### config.mk
export PLATFORM = asap7
export DESIGN_NAME = mult_engine_flat
export DESIGN_NICKNAME = d
export VERILOG_FILES = /design/src/rtl/mult_pkg.sv /design/src/rtl/mult_engine_if.sv /design/src/rtl/mul16s.sv /design/src/rtl/mult_engine.sv /design/src/flat_wrapper.sv
export SDC_FILE = /design/constraint.sdc
export NUM_CORES = 1
export LEC_CHECK = 0
export BUFFER_PORTS_ARGS = -buffer_cell BUFx2_ASAP7_75t_R
export CAP_MARGIN = 5
export CORE_MARGIN = 1
export CORE_UTILIZATION = 45
export CORNER = BC
export DETAILED_ROUTE_END_ITERATION = 10
export PLACE_DENSITY_LB_ADDON = 0.1
export SETUP_SLACK_MARGIN = 20.0
export SYNTH_ARGS = -nofsm -noshare
export SYNTH_HDL_FRONTEND = slang
export SYNTH_SLANG_ARGS = --single-unit
### constraint.sdc
# times in ps, capacitances in fF
create_clock -name clk -period 570 [get_ports clk]
set_input_delay 28.5 -clock clk [delete_from_list [all_inputs] [get_ports clk]]
set_output_delay 28.5 -clock clk [all_outputs]
set_load 1 [all_outputs]
### src/rtl/mult_pkg.sv
// Shared definitions for the pairwise multiply engine.
//   - default geometry (pair count, operand/product base addresses)
//   - FSM state encodings (legacy-compatible 4-bit constants)
//   - debug struct exported by the top for checker binding
//   - one shift-add step used by the sequential multiplier
package mult_pkg;

  localparam int         NUM_PAIRS    = 16;
  localparam logic [7:0] OPERAND_BASE = 8'd0;
  localparam logic [7:0] PRODUCT_BASE = 8'd64;

  localparam logic [3:0] ST_IDLE = 4'd0;
  localparam logic [3:0] ST_RD0  = 4'd1;
  localparam logic [3:0] ST_RD1  = 4'd2;
  localparam logic [3:0] ST_RD2  = 4'd3;
  localparam logic [3:0] ST_RD3  = 4'd4;
  localparam logic [3:0] ST_MUL  = 4'd5;
  localparam logic [3:0] ST_WR0  = 4'd6;
  localparam logic [3:0] ST_WR1  = 4'd7;
  localparam logic [3:0] ST_WR2  = 4'd8;
  localparam logic [3:0] ST_WR3  = 4'd9;
  localparam logic [3:0] ST_DONE = 4'd10;

  typedef struct packed {
    logic [3:0] state;
    logic [7:0] pair;
    logic [3:0] mul_cnt;
    logic       mul_busy;
  } mult_dbg_t;

  // One iteration of the right-shifting unsigned multiplier.
  // p[31:16] is the partial-sum half, p[15:0] the remaining multiplier bits.
  // The 17-bit sum keeps the carry, which shifts into bit 31.
  function automatic logic [31:0] shift_add_step(input logic [31:0] p,
                                                 input logic [15:0] m);
    logic [16:0] s;
    s = {1'b0, p[31:16]} + (p[0] ? {1'b0, m} : 17'd0);
    return {s, p[15:1]};
  endfunction

endpackage

### src/rtl/mult_engine_if.sv
// Initiator + byte-memory bundle of the multiply engine.
//   req        : start request (initiator -> engine), only looked at in IDLE
//   done       : sticky completion flag (engine -> initiator), held until reset
//   dm_addr    : byte address (engine -> memory)
//   dm_rd_data : combinational read data for dm_addr (memory -> engine)
//   dm_wr_data : write byte (engine -> memory)
//   dm_wr_en   : write strobe, memory captures on the rising edge
// Handshake: req is a level sampled at a rising edge while the engine is idle;
// there is no ready/ack, the request is accepted at that edge and completion is
// signalled only by done, which stays high until reset.
interface mult_engine_if;
  logic       req;
  logic       done;
  logic [7:0] dm_addr;
  logic [7:0] dm_rd_data;
  logic [7:0] dm_wr_data;
  logic       dm_wr_en;

  modport master (output req, dm_rd_data,
                  input  done, dm_addr, dm_wr_data, dm_wr_en);
  modport slave  (input  req, dm_rd_data,
                  output done, dm_addr, dm_wr_data, dm_wr_en);
endinterface

### src/rtl/mul16s.sv
// Sequential signed 16x16 -> 32 multiplier.
//   clk, reset : clock, synchronous active-high reset
//   start      : one-cycle pulse; a/b are consumed at that edge
//   a, b       : signed operands
//   busy       : high while iterations remain after the start edge
//   product    : signed result, valid once busy has dropped
// Magnitudes are multiplied with 16 shift-add steps, the first performed at
// the start edge itself so the result is ready 16 edges after start is seen.
module mul16s
  import mult_pkg::*;
(
  input  logic               clk,
  input  logic               reset,
  input  logic               start,
  input  logic signed [15:0] a,
  input  logic signed [15:0] b,
  output logic               busy,
  output logic [31:0]        product
);

  logic [15:0] a_abs, b_abs;
  logic [15:0] mcand;
  logic [31:0] acc;
  logic        neg;
  logic [3:0]  cnt;

  // -32768 maps to 16'h8000, which is the correct unsigned magnitude.
  assign a_abs = a[15] ? (~a + 16'd1) : a;
  assign b_abs = b[15] ? (~b + 16'd1) : b;

  always_ff @(posedge clk) begin
    if (reset) begin
      mcand <= '0;
      acc   <= '0;
      neg   <= 1'b0;
      cnt   <= '0;
      busy  <= 1'b0;
    end else if (start) begin
      mcand <= a_abs;
      acc   <= shift_add_step({16'd0, b_abs}, a_abs);
      neg   <= a[15] ^ b[15];
      cnt   <= 4'd15;
      busy  <= 1'b1;
    end else if (busy) begin
      acc <= shift_add_step(acc, mcand);
      cnt <= cnt - 4'd1;
      if (cnt == 4'd1) busy <= 1'b0;
    end
  end

  assign product = neg ? (~acc + 32'd1) : acc;

endmodule

### src/rtl/mult_engine.sv
// Pairwise multiply engine over a byte-wide data memory.
//   clk, reset : clock, synchronous active-high reset
//   bus        : initiator/memory bundle (slave side)
//   dbg        : FSM state, pair index, multiply counter and multiplier busy
// For each pair k: read 4 operand bytes, multiply for 16 cycles, write the
// 32-bit product big-endian at PRODUCT_BASE+4k. 24 cycles per pair; done is
// registered from the DONE state, so it rises one cycle after the last write.
module mult_engine
  import mult_pkg::*;
#(
  parameter int         NUM_PAIRS    = mult_pkg::NUM_PAIRS,
  parameter logic [7:0] PRODUCT_BASE = mult_pkg::PRODUCT_BASE
) (
  input  logic         clk,
  input  logic         reset,
  mult_engine_if.slave bus,
  output mult_dbg_t    dbg
);

  logic [3:0]         state;
  logic [7:0]         pair;
  logic [3:0]         mul_cnt;
  logic signed [15:0] op_a;   // op[2k]
  logic signed [15:0] op_b;   // op[2k+1]
  logic               done_q;
  logic               mul_busy;
  logic               mul_start;
  logic [31:0]        product;
  logic [7:0]         pair_off;

  assign pair_off  = pair << 2;
  assign mul_start = (state == ST_MUL) && (mul_cnt == 4'd0);

  mul16s u_mul (
    .clk     (clk),
    .reset   (reset),
    .start   (mul_start),
    .a       (op_a),
    .b       (op_b),
    .busy    (mul_busy),
    .product (product)
  );

  always_ff @(posedge clk) begin
    if (reset) begin
      state   <= ST_IDLE;
      pair    <= '0;
      mul_cnt <= '0;
      op_a    <= '0;
      op_b    <= '0;
      done_q  <= 1'b0;
    end else begin
      case (state)
        ST_IDLE: if (bus.req) begin
          state <= ST_RD0;
          pair  <= '0;
        end
        ST_RD0: begin op_a[15:8] <= bus.dm_rd_data; state <= ST_RD1; end
        ST_RD1: begin op_a[7:0]  <= bus.dm_rd_data; state <= ST_RD2; end
        ST_RD2: begin op_b[15:8] <= bus.dm_rd_data; state <= ST_RD3; end
        ST_RD3: begin
          op_b[7:0] <= bus.dm_rd_data;
          mul_cnt   <= '0;
          state     <= ST_MUL;
        end
        // Fixed 16-cycle window matching the multiplier's 16 iterations.
        ST_MUL: begin
          mul_cnt <= mul_cnt + 4'd1;
          if (mul_cnt == 4'd15) state <= ST_WR0;
        end
        ST_WR0: state <= ST_WR1;
        ST_WR1: state <= ST_WR2;
        ST_WR2: state <= ST_WR3;
        ST_WR3: begin
          if (pair == 8'(NUM_PAIRS - 1)) begin
            state <= ST_DONE;
          end else begin
            pair  <= pair + 8'd1;
            state <= ST_RD0;
          end
        end
        ST_DONE: done_q <= 1'b1;
        default: state <= ST_IDLE;
      endcase
    end
  end

  always_comb begin
    bus.dm_addr    = '0;
    bus.dm_wr_data = '0;
    bus.dm_wr_en   = 1'b0;
    case (state)
      ST_RD0: bus.dm_addr = OPERAND_BASE + pair_off;
      ST_RD1: bus.dm_addr = OPERAND_BASE + pair_off + 8'd1;
      ST_RD2: bus.dm_addr = OPERAND_BASE + pair_off + 8'd2;
      ST_RD3: bus.dm_addr = OPERAND_BASE + pair_off + 8'd3;
      ST_WR0: begin
        bus.dm_addr    = PRODUCT_BASE + pair_off;
        bus.dm_wr_data = product[31:24];
        bus.dm_wr_en   = 1'b1;
      end
      ST_WR1: begin
        bus.dm_addr    = PRODUCT_BASE + pair_off + 8'd1;
        bus.dm_wr_data = product[23:16];
        bus.dm_wr_en   = 1'b1;
      end
      ST_WR2: begin
        bus.dm_addr    = PRODUCT_BASE + pair_off + 8'd2;
        bus.dm_wr_data = product[15:8];
        bus.dm_wr_en   = 1'b1;
      end
      ST_WR3: begin
        bus.dm_addr    = PRODUCT_BASE + pair_off + 8'd3;
        bus.dm_wr_data = product[7:0];
        bus.dm_wr_en   = 1'b1;
      end
      default: ;
    endcase
  end

  assign bus.done = done_q;
  assign dbg      = '{state: state, pair: pair, mul_cnt: mul_cnt, mul_busy: mul_busy};

endmodule

### src/flat_wrapper.sv
// flat-port wrapper written by rule: the top's interface ports become plain ports
module mult_engine_flat import mult_pkg::*;
#(
  parameter int         NUM_PAIRS    = mult_pkg::NUM_PAIRS,
  parameter logic [7:0] PRODUCT_BASE = mult_pkg::PRODUCT_BASE
)
  (clk, reset, dbg, bus_req, bus_dm_rd_data, bus_done, bus_dm_addr, bus_dm_wr_data, bus_dm_wr_en);
  mult_engine_if bus_i ();
  input  logic clk;
  input  logic reset;
  output mult_dbg_t dbg;
  input wire logic [$bits(bus_i.req)-1:0] bus_req;
  input wire logic [$bits(bus_i.dm_rd_data)-1:0] bus_dm_rd_data;
  output wire logic [$bits(bus_i.done)-1:0] bus_done;
  output wire logic [$bits(bus_i.dm_addr)-1:0] bus_dm_addr;
  output wire logic [$bits(bus_i.dm_wr_data)-1:0] bus_dm_wr_data;
  output wire logic [$bits(bus_i.dm_wr_en)-1:0] bus_dm_wr_en;
  assign bus_i.req = bus_req;
  assign bus_i.dm_rd_data = bus_dm_rd_data;
  assign bus_done = bus_i.done;
  assign bus_dm_addr = bus_i.dm_addr;
  assign bus_dm_wr_data = bus_i.dm_wr_data;
  assign bus_dm_wr_en = bus_i.dm_wr_en;
  mult_engine #(.NUM_PAIRS(NUM_PAIRS), .PRODUCT_BASE(PRODUCT_BASE)) u_core (.clk(clk), .reset(reset), .bus(bus_i), .dbg(dbg));
endmodule
==> results.sh, run 1 <==
export IMPL_first_global_vias=7634
export IMPL_initial_core_util=0.454
export IMPL_m3WireLength_um=1240
export IMPL_grt_pass1_wl_um=4120
export IMPL_cp_slowest_cell="DFFHQNx1"
export IMPL_gr_total_overflow=0
export IMPL_outcome="complete, no violations"
export IMPL_synth_cell_type_count=50
export IMPL_ys_flop_type="DFFHQNx1"
export IMPL_via_per_inst=8.39
export IMPL_synth_comb_area_leader="compound AO/OA/AOI/OAI gates"
export IMPL_p_per_area_nw_per_um2=9040
export IMPL_critical_path_max_stage_delay_ps=96
export IMPL_cp_top_family="flip-flops"
export IMPL_die_w_um=18.0
export IMPL_finalHoldViolations=0
export IMPL_rsz0062_at_grt="no"
export IMPL_pre_cts_slack_ps=228
export IMPL_maxCapViolations=0
export IMPL_synth_top_cell_area_share=0.260
export IMPL_io_pins=46
export IMPL_yosysSeqAreaShare=0.260
export IMPL_setup_violations=0
export IMPL_synth_area_leaders="DFFHQNx1, XNOR2x2, OA211x2, AO21x1, NAND2x1"
export IMPL_cp_required_ps=542
export IMPL_hp_class="input pin to register"
export IMPL_final_common_cell="DFFHQNx1"
export IMPL_clock_path_buffers=2
export IMPL_syn_area_um2=116
export IMPL_num_vias=8701
export IMPL_cts_setup_buffers=0
export IMPL_yosys_area_share_simple=0.251
export IMPL_drive_above_1_share=0.404
export IMPL_m2_length_um=1140
export IMPL_crit_chain="AND5x1 -> AND3x2 -> AO21x2 -> OA21x2 -> XNOR2x2 -> AO222x2 -> AO21x1 -> BUFx2"
export IMPL_critical_path_class="register to output pin"
export IMPL_period_minus_slack_ps=399
export IMPL_worstSetupStartpointType="register"
export IMPL_synth_top_area_cell="DFFHQNx1"
export IMPL_ant_nets=0
export IMPL_insertion_delay_ps=53
export IMPL_fin_ws_ps=171
export IMPL_gp_congestion=0.618
export IMPL_tns_ps=0
export IMPL_clock_skew_ps=5.42
export IMPL_power_leakage_nw=85.0
export IMPL_die_h_um=18.0
export IMPL_dr_wl_m4_um=249
export IMPL_maxSlewHeadroom=0.307
export IMPL_ys_warnings_count=1
export IMPL_grt_max_degree=50
export IMPL_synth_async_sr_flop_share=0
export IMPL_antennaDiodeCount=0
export IMPL_rows=59
export IMPL_numCtsBuffers=9
export IMPL_grt_usage=0.0982
export IMPL_syn_inst=921
export IMPL_ir_drop_uv=2800
export IMPL_synth_avg_cell_area_um2=0.126
export IMPL_core_um2=255
export IMPL_tightestPinTransition_ps=222
export IMPL_max_freq_mhz=2510
export IMPL_fin_nets=926
export IMPL_cts_clk_slew_worst_paths_ps=26
export IMPL_synthXorXnorAreaFrac=0.131
export IMPL_cts_sinks=103
export IMPL_cp_max_fo=23
export IMPL_drcViolationCount=0
export IMPL_final_core_util=0.476
export IMPL_hpwl_um=1970
export IMPL_synth_seq_cells=103
export IMPL_dr_first_iter_drc_count=239
export IMPL_drt_wl_total_um=2670
export IMPL_dieArea_um2=325
export IMPL_end_kind="output pin"
export IMPL_synth_compound_area_frac=0.283
export IMPL_top_layer_used="M5"
export IMPL_synth_fa_ha_area_frac=0.00743
export IMPL_slew_viol_final=0
export IMPL_cts_htree_levels=3
export IMPL_syn_to_final_growth_pct=4.74
export IMPL_drt_wirelength_per_cell_um=2.57
export IMPL_final_cell_mix="DFFHQNx1, AO21x1, NAND2x1"
export IMPL_finalCritPeriodShare=0.699
export IMPL_synth_fp_nets=933
export IMPL_arrival_ps=370
export IMPL_port_buffers=45
export IMPL_cts_tree="built"
export IMPL_crit_buf_inv=1
export IMPL_cts_root_buf="BUFx4"
export IMPL_firstDrtPassIters=4
synth_stat cells (17+ instances only):
cell      number
INVx1         52
OAI21x1       18
AOI21x1       18
XOR2x2        28
AND3x1        46
AO32x1        17
NOR2x1        56
AND4x1        23
OR2x2         26
AO21x1        71
NAND2x1       68
OA211x2       63
AND2x2        25
DFFHQNx1     103
OA21x2        40
OR3x1         32
BUFx2         68
XNOR2x2       63
per-layer routing:
layer / track usage / vias up
M1: - / 3289
M2: 0.256 / 4865
M3: 0.185 / 510
M4: 0.0218 / 37
M5: 0.0173 / 0
M6: 0 / 0
M7: 0 / -
what timing repair did:
action / 4_1_cts / 5_1_grt
resized for setup: 0 / 0
endpoints found under the hold margin: 31 / 0
hold buffers: 8 / 0
endpoints found under the setup margin: 0 / 0
logic make-up (layout without fill, tap and decap cells):
logic type	after synthesis	after routing
compound gates	280	280
flops	103	103
buf+inv	128	126
xor+xnor	94	94
simple gates	310	310
fa+ha+maj	6	6
flip-flops by register name, indices dropped and copies added, names as in the netlist:
signal              flops
u_core.u_mul.cnt        4
u_core.pair             8
u_core.u_mul.acc       32
u_core.state            4
u_core.op_a            16
u_core.bus.done         1
u_core.u_mul.busy       1
u_core.mul_cnt          4
u_core.op_b            16
u_core.u_mul.mcand     16
u_core.u_mul.neg        1
power by group:
| group | internal (mW) | switching, mW |
|---|---|---|
| Clock | 0.138 | 0.111 |
| Combinational | 0.227 | 0.203 |
| Sequential | 0.339 | 0.0781 |
| Total | 0.704 | 0.392 |
cell type report:
class	count	area, um2
clock buffer	13	2.67
clock inverter	3	0.787
fill	1320	133
inverter	53	2.33
multi-input combinational	690	77.7
sequential	103	30.0
tap	118	3.44
timing repair buffer	57	4.21
final timing paths:
check | startpoint | endpoint | slack (ps) | cells after the start
setup / recovery | u_core.u_mul.acc[0] | bus_dm_wr_data[3] | 171 | 8
hold / removal | bus_dm_rd_data[3] | u_core.op_b[3] | 9 | 3
setup reg to reg | u_core.u_mul.acc[0] | u_core.u_mul.acc[27] | 221 | 7
hold reg to reg | u_core.pair[7] | u_core.pair[7] | 47 | 2
worst register-to-register path, stage by stage, from the launching register on:
cell,delay (ps)
DFFHQNx1,96
INVx1,73
OA211x2,58
OR4x1,32
AND3x1,18
OA21x2,22
XNOR2x2,22
AO32x1,17
per-stage QoR:
stage	power (mW)	std cells	cell area, um2	hold WS (ps)
CTS	1.10	1037	121	7.88
detailed placement	0.855	1013	117	46.1
finish	1.10	1037	121	9.39
floorplan	0.801	921	116	37.9
global route	1.13	1037	121	7.94
global placement	0.851	1013	117	45.8
Power figures use the tool's default switching activity.
==> inputs of run 2 (changes only) <==
==> constraint.sdc (replaced) <==
# times in ps, capacitances in fF
create_clock -name clk -period 380 [get_ports clk]
set_input_delay 19 -clock clk [delete_from_list [all_inputs] [get_ports clk]]
set_output_delay 19 -clock clk [all_outputs]
set_load 1 [all_outputs]
==> run 2 against run 1 <==
Effect of this change: sequential power grew 47%; die area is the same; power grew 40%; global-route usage grew 0.17 points; largest cell class unchanged; setup slack lost 140 ps; utilization grew 0.14 points; sequential cell count is the same; register-to-register slack lost 140 ps; non-clock buffer count grew 20; highest routed layer unchanged; combinational power grew 55%; critical endpoint is now bus_dm_wr_data[0].
==> results.sh, run 2 (synthesis results as in run 1) <==
export IMPL_hold_path_depth=5
export IMPL_tns_ps=0
export IMPL_rr_worst_depth=8
export IMPL_clockPowerShare=0.167
export IMPL_maxCapViolations=0
export IMPL_worstSetupStartpointType="register"
export IMPL_hp_start="bus_req"
export IMPL_cp_required_ps=361
export IMPL_total_power_mw=1.54
export IMPL_drcViolationCount=0
export IMPL_pwr_share_comb=0.434
export IMPL_dieArea_um2=325
export IMPL_maxSlewHeadroom=0.618
export IMPL_cts_tree="built"
export IMPL_cp_max_fo=11
export IMPL_gp_congestion=0.611
export IMPL_p_per_area_nw_per_um2=12600
export IMPL_seq_power_share=0.399
export IMPL_grt_max_degree=74
export IMPL_ant_nets=0
export IMPL_fin_nets=946
export IMPL_arrival_ps=330
export IMPL_p_sw_mw=0.603
export IMPL_outcome="complete, no violations"
export IMPL_numCtsBuffers=9
export IMPL_gr_total_overflow=0
export IMPL_tightestPinTransition_ps=122
export IMPL_first_global_vias=7765
export IMPL_period_minus_slack_ps=349
export IMPL_power_leakage_nw=85.2
export IMPL_die_w_um=18.0
export IMPL_finalHoldViolations=0
export IMPL_core_um2=255
export IMPL_finalCritPeriodShare=0.917
export IMPL_hpwl_um=2040
export IMPL_rr_startpoint="u_core.u_mul.acc[0]"
export IMPL_ir_drop_uv=3980
export IMPL_drt_wl_total_um=2740
export IMPL_cts_root_buf="BUFx4"
export IMPL_largest_reg_flops=32
export IMPL_holdWs_ps=4.28
export IMPL_clock_path_buffers=2
export IMPL_num_vias=8866
export IMPL_drt_wirelength_per_cell_um=2.59
export IMPL_swShare=0.393
export IMPL_clock_skew_ps=5.18
export IMPL_grt_usage=0.0999
export IMPL_rrSetupSlack_ps=86
export IMPL_port_buffers=45
export IMPL_grt_pass1_wl_um=4190
export IMPL_fillCellCount=1322
export IMPL_cts_htree_levels=3
export IMPL_slew_viol_final=0
export IMPL_critical_path_class="register to output pin"
export IMPL_firstDrtPassIters=4
export IMPL_rows=59
export IMPL_insertion_delay_ps=54
export IMPL_cts_setup_buffers=0
export IMPL_final_cell_mix="DFFHQNx1, AO21x1, NAND2x1"
export IMPL_drive_above_1_share=0.416
export IMPL_largest_register="u_core.u_mul.acc"
export IMPL_end_kind="output pin"
export IMPL_die_h_um=18.0
export IMPL_final_common_cell="DFFHQNx1"
export IMPL_setup_violations=0
export IMPL_syn_to_final_growth_pct=5.04
export IMPL_internal_power_mw=0.932
export IMPL_dr_first_iter_drc_count=178
export IMPL_final_core_util=0.477
export IMPL_initial_core_util=0.454
export IMPL_worstReg2RegEnd="u_core.u_mul.acc[28]"
export IMPL_cts_sinks=103
export IMPL_antennaDiodeCount=0
export IMPL_hold_end="u_core.state[3]"
export IMPL_io_pins=46
export IMPL_cts_repair_resized=0
export IMPL_hp_class="input pin to register"
export IMPL_via_per_inst=8.39
export IMPL_rsz0062_at_grt="no"
export IMPL_max_freq_mhz=2870
export IMPL_cts_clk_slew_worst_paths_ps=28
run 2: area by class of cell:
cell class	count	area (um2)	area share
Inverter	53	2.33	0.0192
Timing Repair Buffer	77	5.85	0.0481
Tap cell	118	3.44	0.0283
Sequential cell	103	30.0	0.247
Clock inverter	7	1.25	0.0103
Clock buffer	9	0.919	0.00756
Multi-Input combinational cell	690	77.7	0.639
run 2: stage by stage:
step                      area [um2]  setup slack, ps  std cells
final                            122             31.4       1057
after global routing             122             22.8       1057
after CTS                        121             31.5       1054
after detailed placement         118             86.9       1021
after global placement           118             89.3       1021
after floorplan                  116             55.4        921
run 2: worst max-delay path, stage by stage (launching register included):
cell and delay [ps]:
DFFHQNx1 65, AND5x1 47, AND4x1 31, AND4x2 33
AO21x1 18, XNOR2x2 25, AO222x2 27, AO21x1 16
BUFx2 14
run 2: power by group through the flow:
stage	clock network [mW]	registers [mW]	logic [mW]
global route	0.269	0.620	0.693
finish	0.256	0.613	0.666
floorplan	0	0.584	0.617
CTS	0.257	0.613	0.664
global placement	0	0.629	0.654
detailed placement	0	0.631	0.659
run 2: what timing repair did:
item | CTS | global route
hold buffers | 17 | 3
endpoints found under the hold margin | 32 | 4
setup endpoints to repair | 0 | 0
run 2: worst max path at each step:
stage                   startpoint                   end  slack [ps]  cells past startpoint
5_1_grt        u_core.u_mul.acc[0]     bus_dm_wr_data[0]          23                      8
2_1_floorplan  u_core.u_mul.acc[0]  u_core.u_mul.acc[27]          55                     12
6_report       u_core.u_mul.acc[0]     bus_dm_wr_data[0]          31                      8
3_5_place_dp   u_core.u_mul.acc[0]  u_core.u_mul.acc[28]          87                      8
3_3_place_gp   u_core.u_mul.acc[0]  u_core.u_mul.acc[28]          89                      8
4_1_cts        u_core.u_mul.acc[0]     bus_dm_wr_data[0]          31                      8
run 2: per-layer routing:
metal | wire [um] | global-route usage | vias to the layer above | part of all wire
M3 | 1280 | 0.193 | 539 | 0.47
M6 | 0 | 0 | 0 | 0
M4 | 254 | 0.0235 | 45 | 0.093
M5 | 31 | 0.0142 | 0 | 0.011
M1 | - | - | 3330 | -
M2 | 1170 | 0.255 | 4952 | 0.43
M7 | 0 | 0 | - | 0
==> inputs of run 3 (changes only) <==
--- a/config.mk
+++ b/config.mk
@@ -11,7 +11,7 @@
 export CORE_UTILIZATION = 45
 export CORNER = BC
 export DETAILED_ROUTE_END_ITERATION = 10
-export PLACE_DENSITY_LB_ADDON = 0.1
+export PLACE_DENSITY = 0.65
 export SETUP_SLACK_MARGIN = 20.0
 export SYNTH_ARGS = -nofsm -noshare
 export SYNTH_HDL_FRONTEND = slang
==> run 3 against run 2 <==
Effect of this change: sequential cell count unchanged; sequential share of layout area up 0.28 points; clock skew down 0.68 ps; critical path depth unchanged; wire length down 5.2%; utilization down 0.54 points; worst hold slack worse by 1.3 ps; count of clock-buffer cells in the layout up 3; clock power down 5%; power down 1.7%; via count down 1.9%; global-route usage down 0.45 points; largest power group unchanged; highest routed layer unchanged.
==> results.sh, run 3 (synthesis results as in run 1) <==
export IMPL_outcome="complete, no violations"
export IMPL_p_per_area_nw_per_um2=12600
export IMPL_core_um2=255
export IMPL_tns_ps=0
export IMPL_multiInputGateArea_um2=77.7
export IMPL_tightestPinTransition_ps=128
export IMPL_finalHoldViolations=0
export IMPL_top_layer_used="M5"
export IMPL_insertion_delay_ps=51
export IMPL_firstDrtPassIters=5
export IMPL_power_leakage_nw=84.5
export IMPL_dieArea_um2=325
export IMPL_clock_skew_ps=4.49
export IMPL_initial_core_util=0.454
export IMPL_cp_required_ps=361
export IMPL_numCtsBuffers=9
export IMPL_rsz0062_at_grt="no"
export IMPL_cts_root_buf="BUFx4"
export IMPL_cts_repair_resized=0
export IMPL_setup_violations=0
export IMPL_maxCapViolations=0
export IMPL_cts_clk_slew_worst_paths_ps=23
export IMPL_period_minus_slack_ps=340
export IMPL_fillCellCount=1332
export IMPL_ant_nets=0
export IMPL_final_common_cell="DFFHQNx1"
export IMPL_holdWs_ps=2.98
export IMPL_slew_viol_final=0
export IMPL_seq_area_um2=30.0
export IMPL_arrival_ps=321
export IMPL_first_global_vias=7478
export IMPL_end_kind="output pin"
export IMPL_grt_pass1_wl_um=4020
export IMPL_num_vias=8699
export IMPL_worstSetupStartpointType="register"
export IMPL_critical_path_class="register to output pin"
export IMPL_drcViolationCount=0
export IMPL_syn_to_final_growth_pct=3.86
export IMPL_dr_first_iter_drc_count=267
export IMPL_drive_above_1_share=0.408
export IMPL_grt_usage=0.0954
export IMPL_io_pins=46
export IMPL_gp_congestion=0.584
export IMPL_hp_class="input pin to register"
export IMPL_die_h_um=18.0
export IMPL_drt_wirelength_per_cell_um=2.48
export IMPL_via_per_inst=8.33
export IMPL_drt_wl_total_um=2590
export IMPL_finalCritPeriodShare=0.895
export IMPL_cts_setup_buffers=0
export IMPL_ir_drop_uv=3440
export IMPL_die_w_um=18.0
export IMPL_rows=59
export IMPL_largest_register="u_core.u_mul.acc"
export IMPL_largest_reg_flops=32
export IMPL_maxSlewHeadroom=0.599
export IMPL_cts_htree_levels=3
export IMPL_cts_tree="built"
export IMPL_m2_length_um=1140
export IMPL_placed_area_um2=118
export IMPL_max_freq_mhz=2940
export IMPL_fin_nets=934
export IMPL_final_area_um2=120
export IMPL_clock_path_buffers=2
export IMPL_antennaDiodeCount=0
export IMPL_cp_max_fo=10
export IMPL_port_buffers=45
export IMPL_dr_wl_m4_um=242
export IMPL_hpwl_um=1890
export IMPL_gr_total_overflow=0
export IMPL_cts_sinks=103
export IMPL_m3WireLength_um=1180
export IMPL_grt_max_degree=50
export IMPL_final_cell_mix="DFFHQNx1, AO21x1, NAND2x1"
-- run 3: cell count changes in the layout (fill, tap and decap cells not counted), sizes merged --
cell | before | now
CKINVDC | 2 | 0
BUF | 86 | 77
INV | 58 | 56
-- run 3: path summary, 6_finish.rpt --
check             slack [ps]              endpoint  depth (start not counted)                start
setup / recovery          40     bus_dm_wr_data[3]                          8  u_core.u_mul.acc[0]
hold reg to reg           46        u_core.pair[7]                          2       u_core.pair[7]
hold / removal             3        u_core.op_a[9]                          3    bus_dm_rd_data[1]
setup reg to reg          82  u_core.u_mul.acc[28]                          8  u_core.u_mul.acc[0]
-- run 3: through the flow --
step	power, mW	setup WS, ps	util	cells
floorplan	1.20	55.4	-	921
global placement	1.28	91.5	0.463	1020
detailed placement	1.28	91.1	0.463	1020
CTS	1.51	39.4	0.472	1043
global route	1.55	31.0	0.472	1044
finish	1.51	40.1	0.472	1044
-- run 3: repair_timing --
item,CTS,global route
hold buffers,8,1
setup endpoints to repair,0,0
hold endpoints to repair,32,1
-- run 3: layer usage --
layer	GRT usage	vias up
M1	-	3304
M2	0.258	4842
M3	0.174	506
M4	0.0202	47
M5	0.0152	0
M6	0	0
M7	0	-
-- run 3: power breakdown --
part | internal [mW] | switching, mW | total, mW
Clock | 0.0941 | 0.149 | 0.243
Sequential | 0.508 | 0.110 | 0.618
Combinational | 0.342 | 0.306 | 0.648
Total | 0.944 | 0.566 | 1.51
-- run 3: worst max-delay path: stages, from the launching register on --
cell	delay [ps]
DFFHQNx1	61
AND5x1	46
AND3x2	33
AO21x2	23
OA21x2	21
XNOR2x2	25
AO222x2	30
AO21x1	16
BUFx2	14
-- run 3: area by class of cell --
type | instances | area share
inverter | 53 | 0.0194
clock inverter | 3 | 0.00255
timing repair buffer | 65 | 0.0413
tap | 118 | 0.0286
clock buffer | 12 | 0.0115
sequential | 103 | 0.250
multi-input combinational | 690 | 0.647
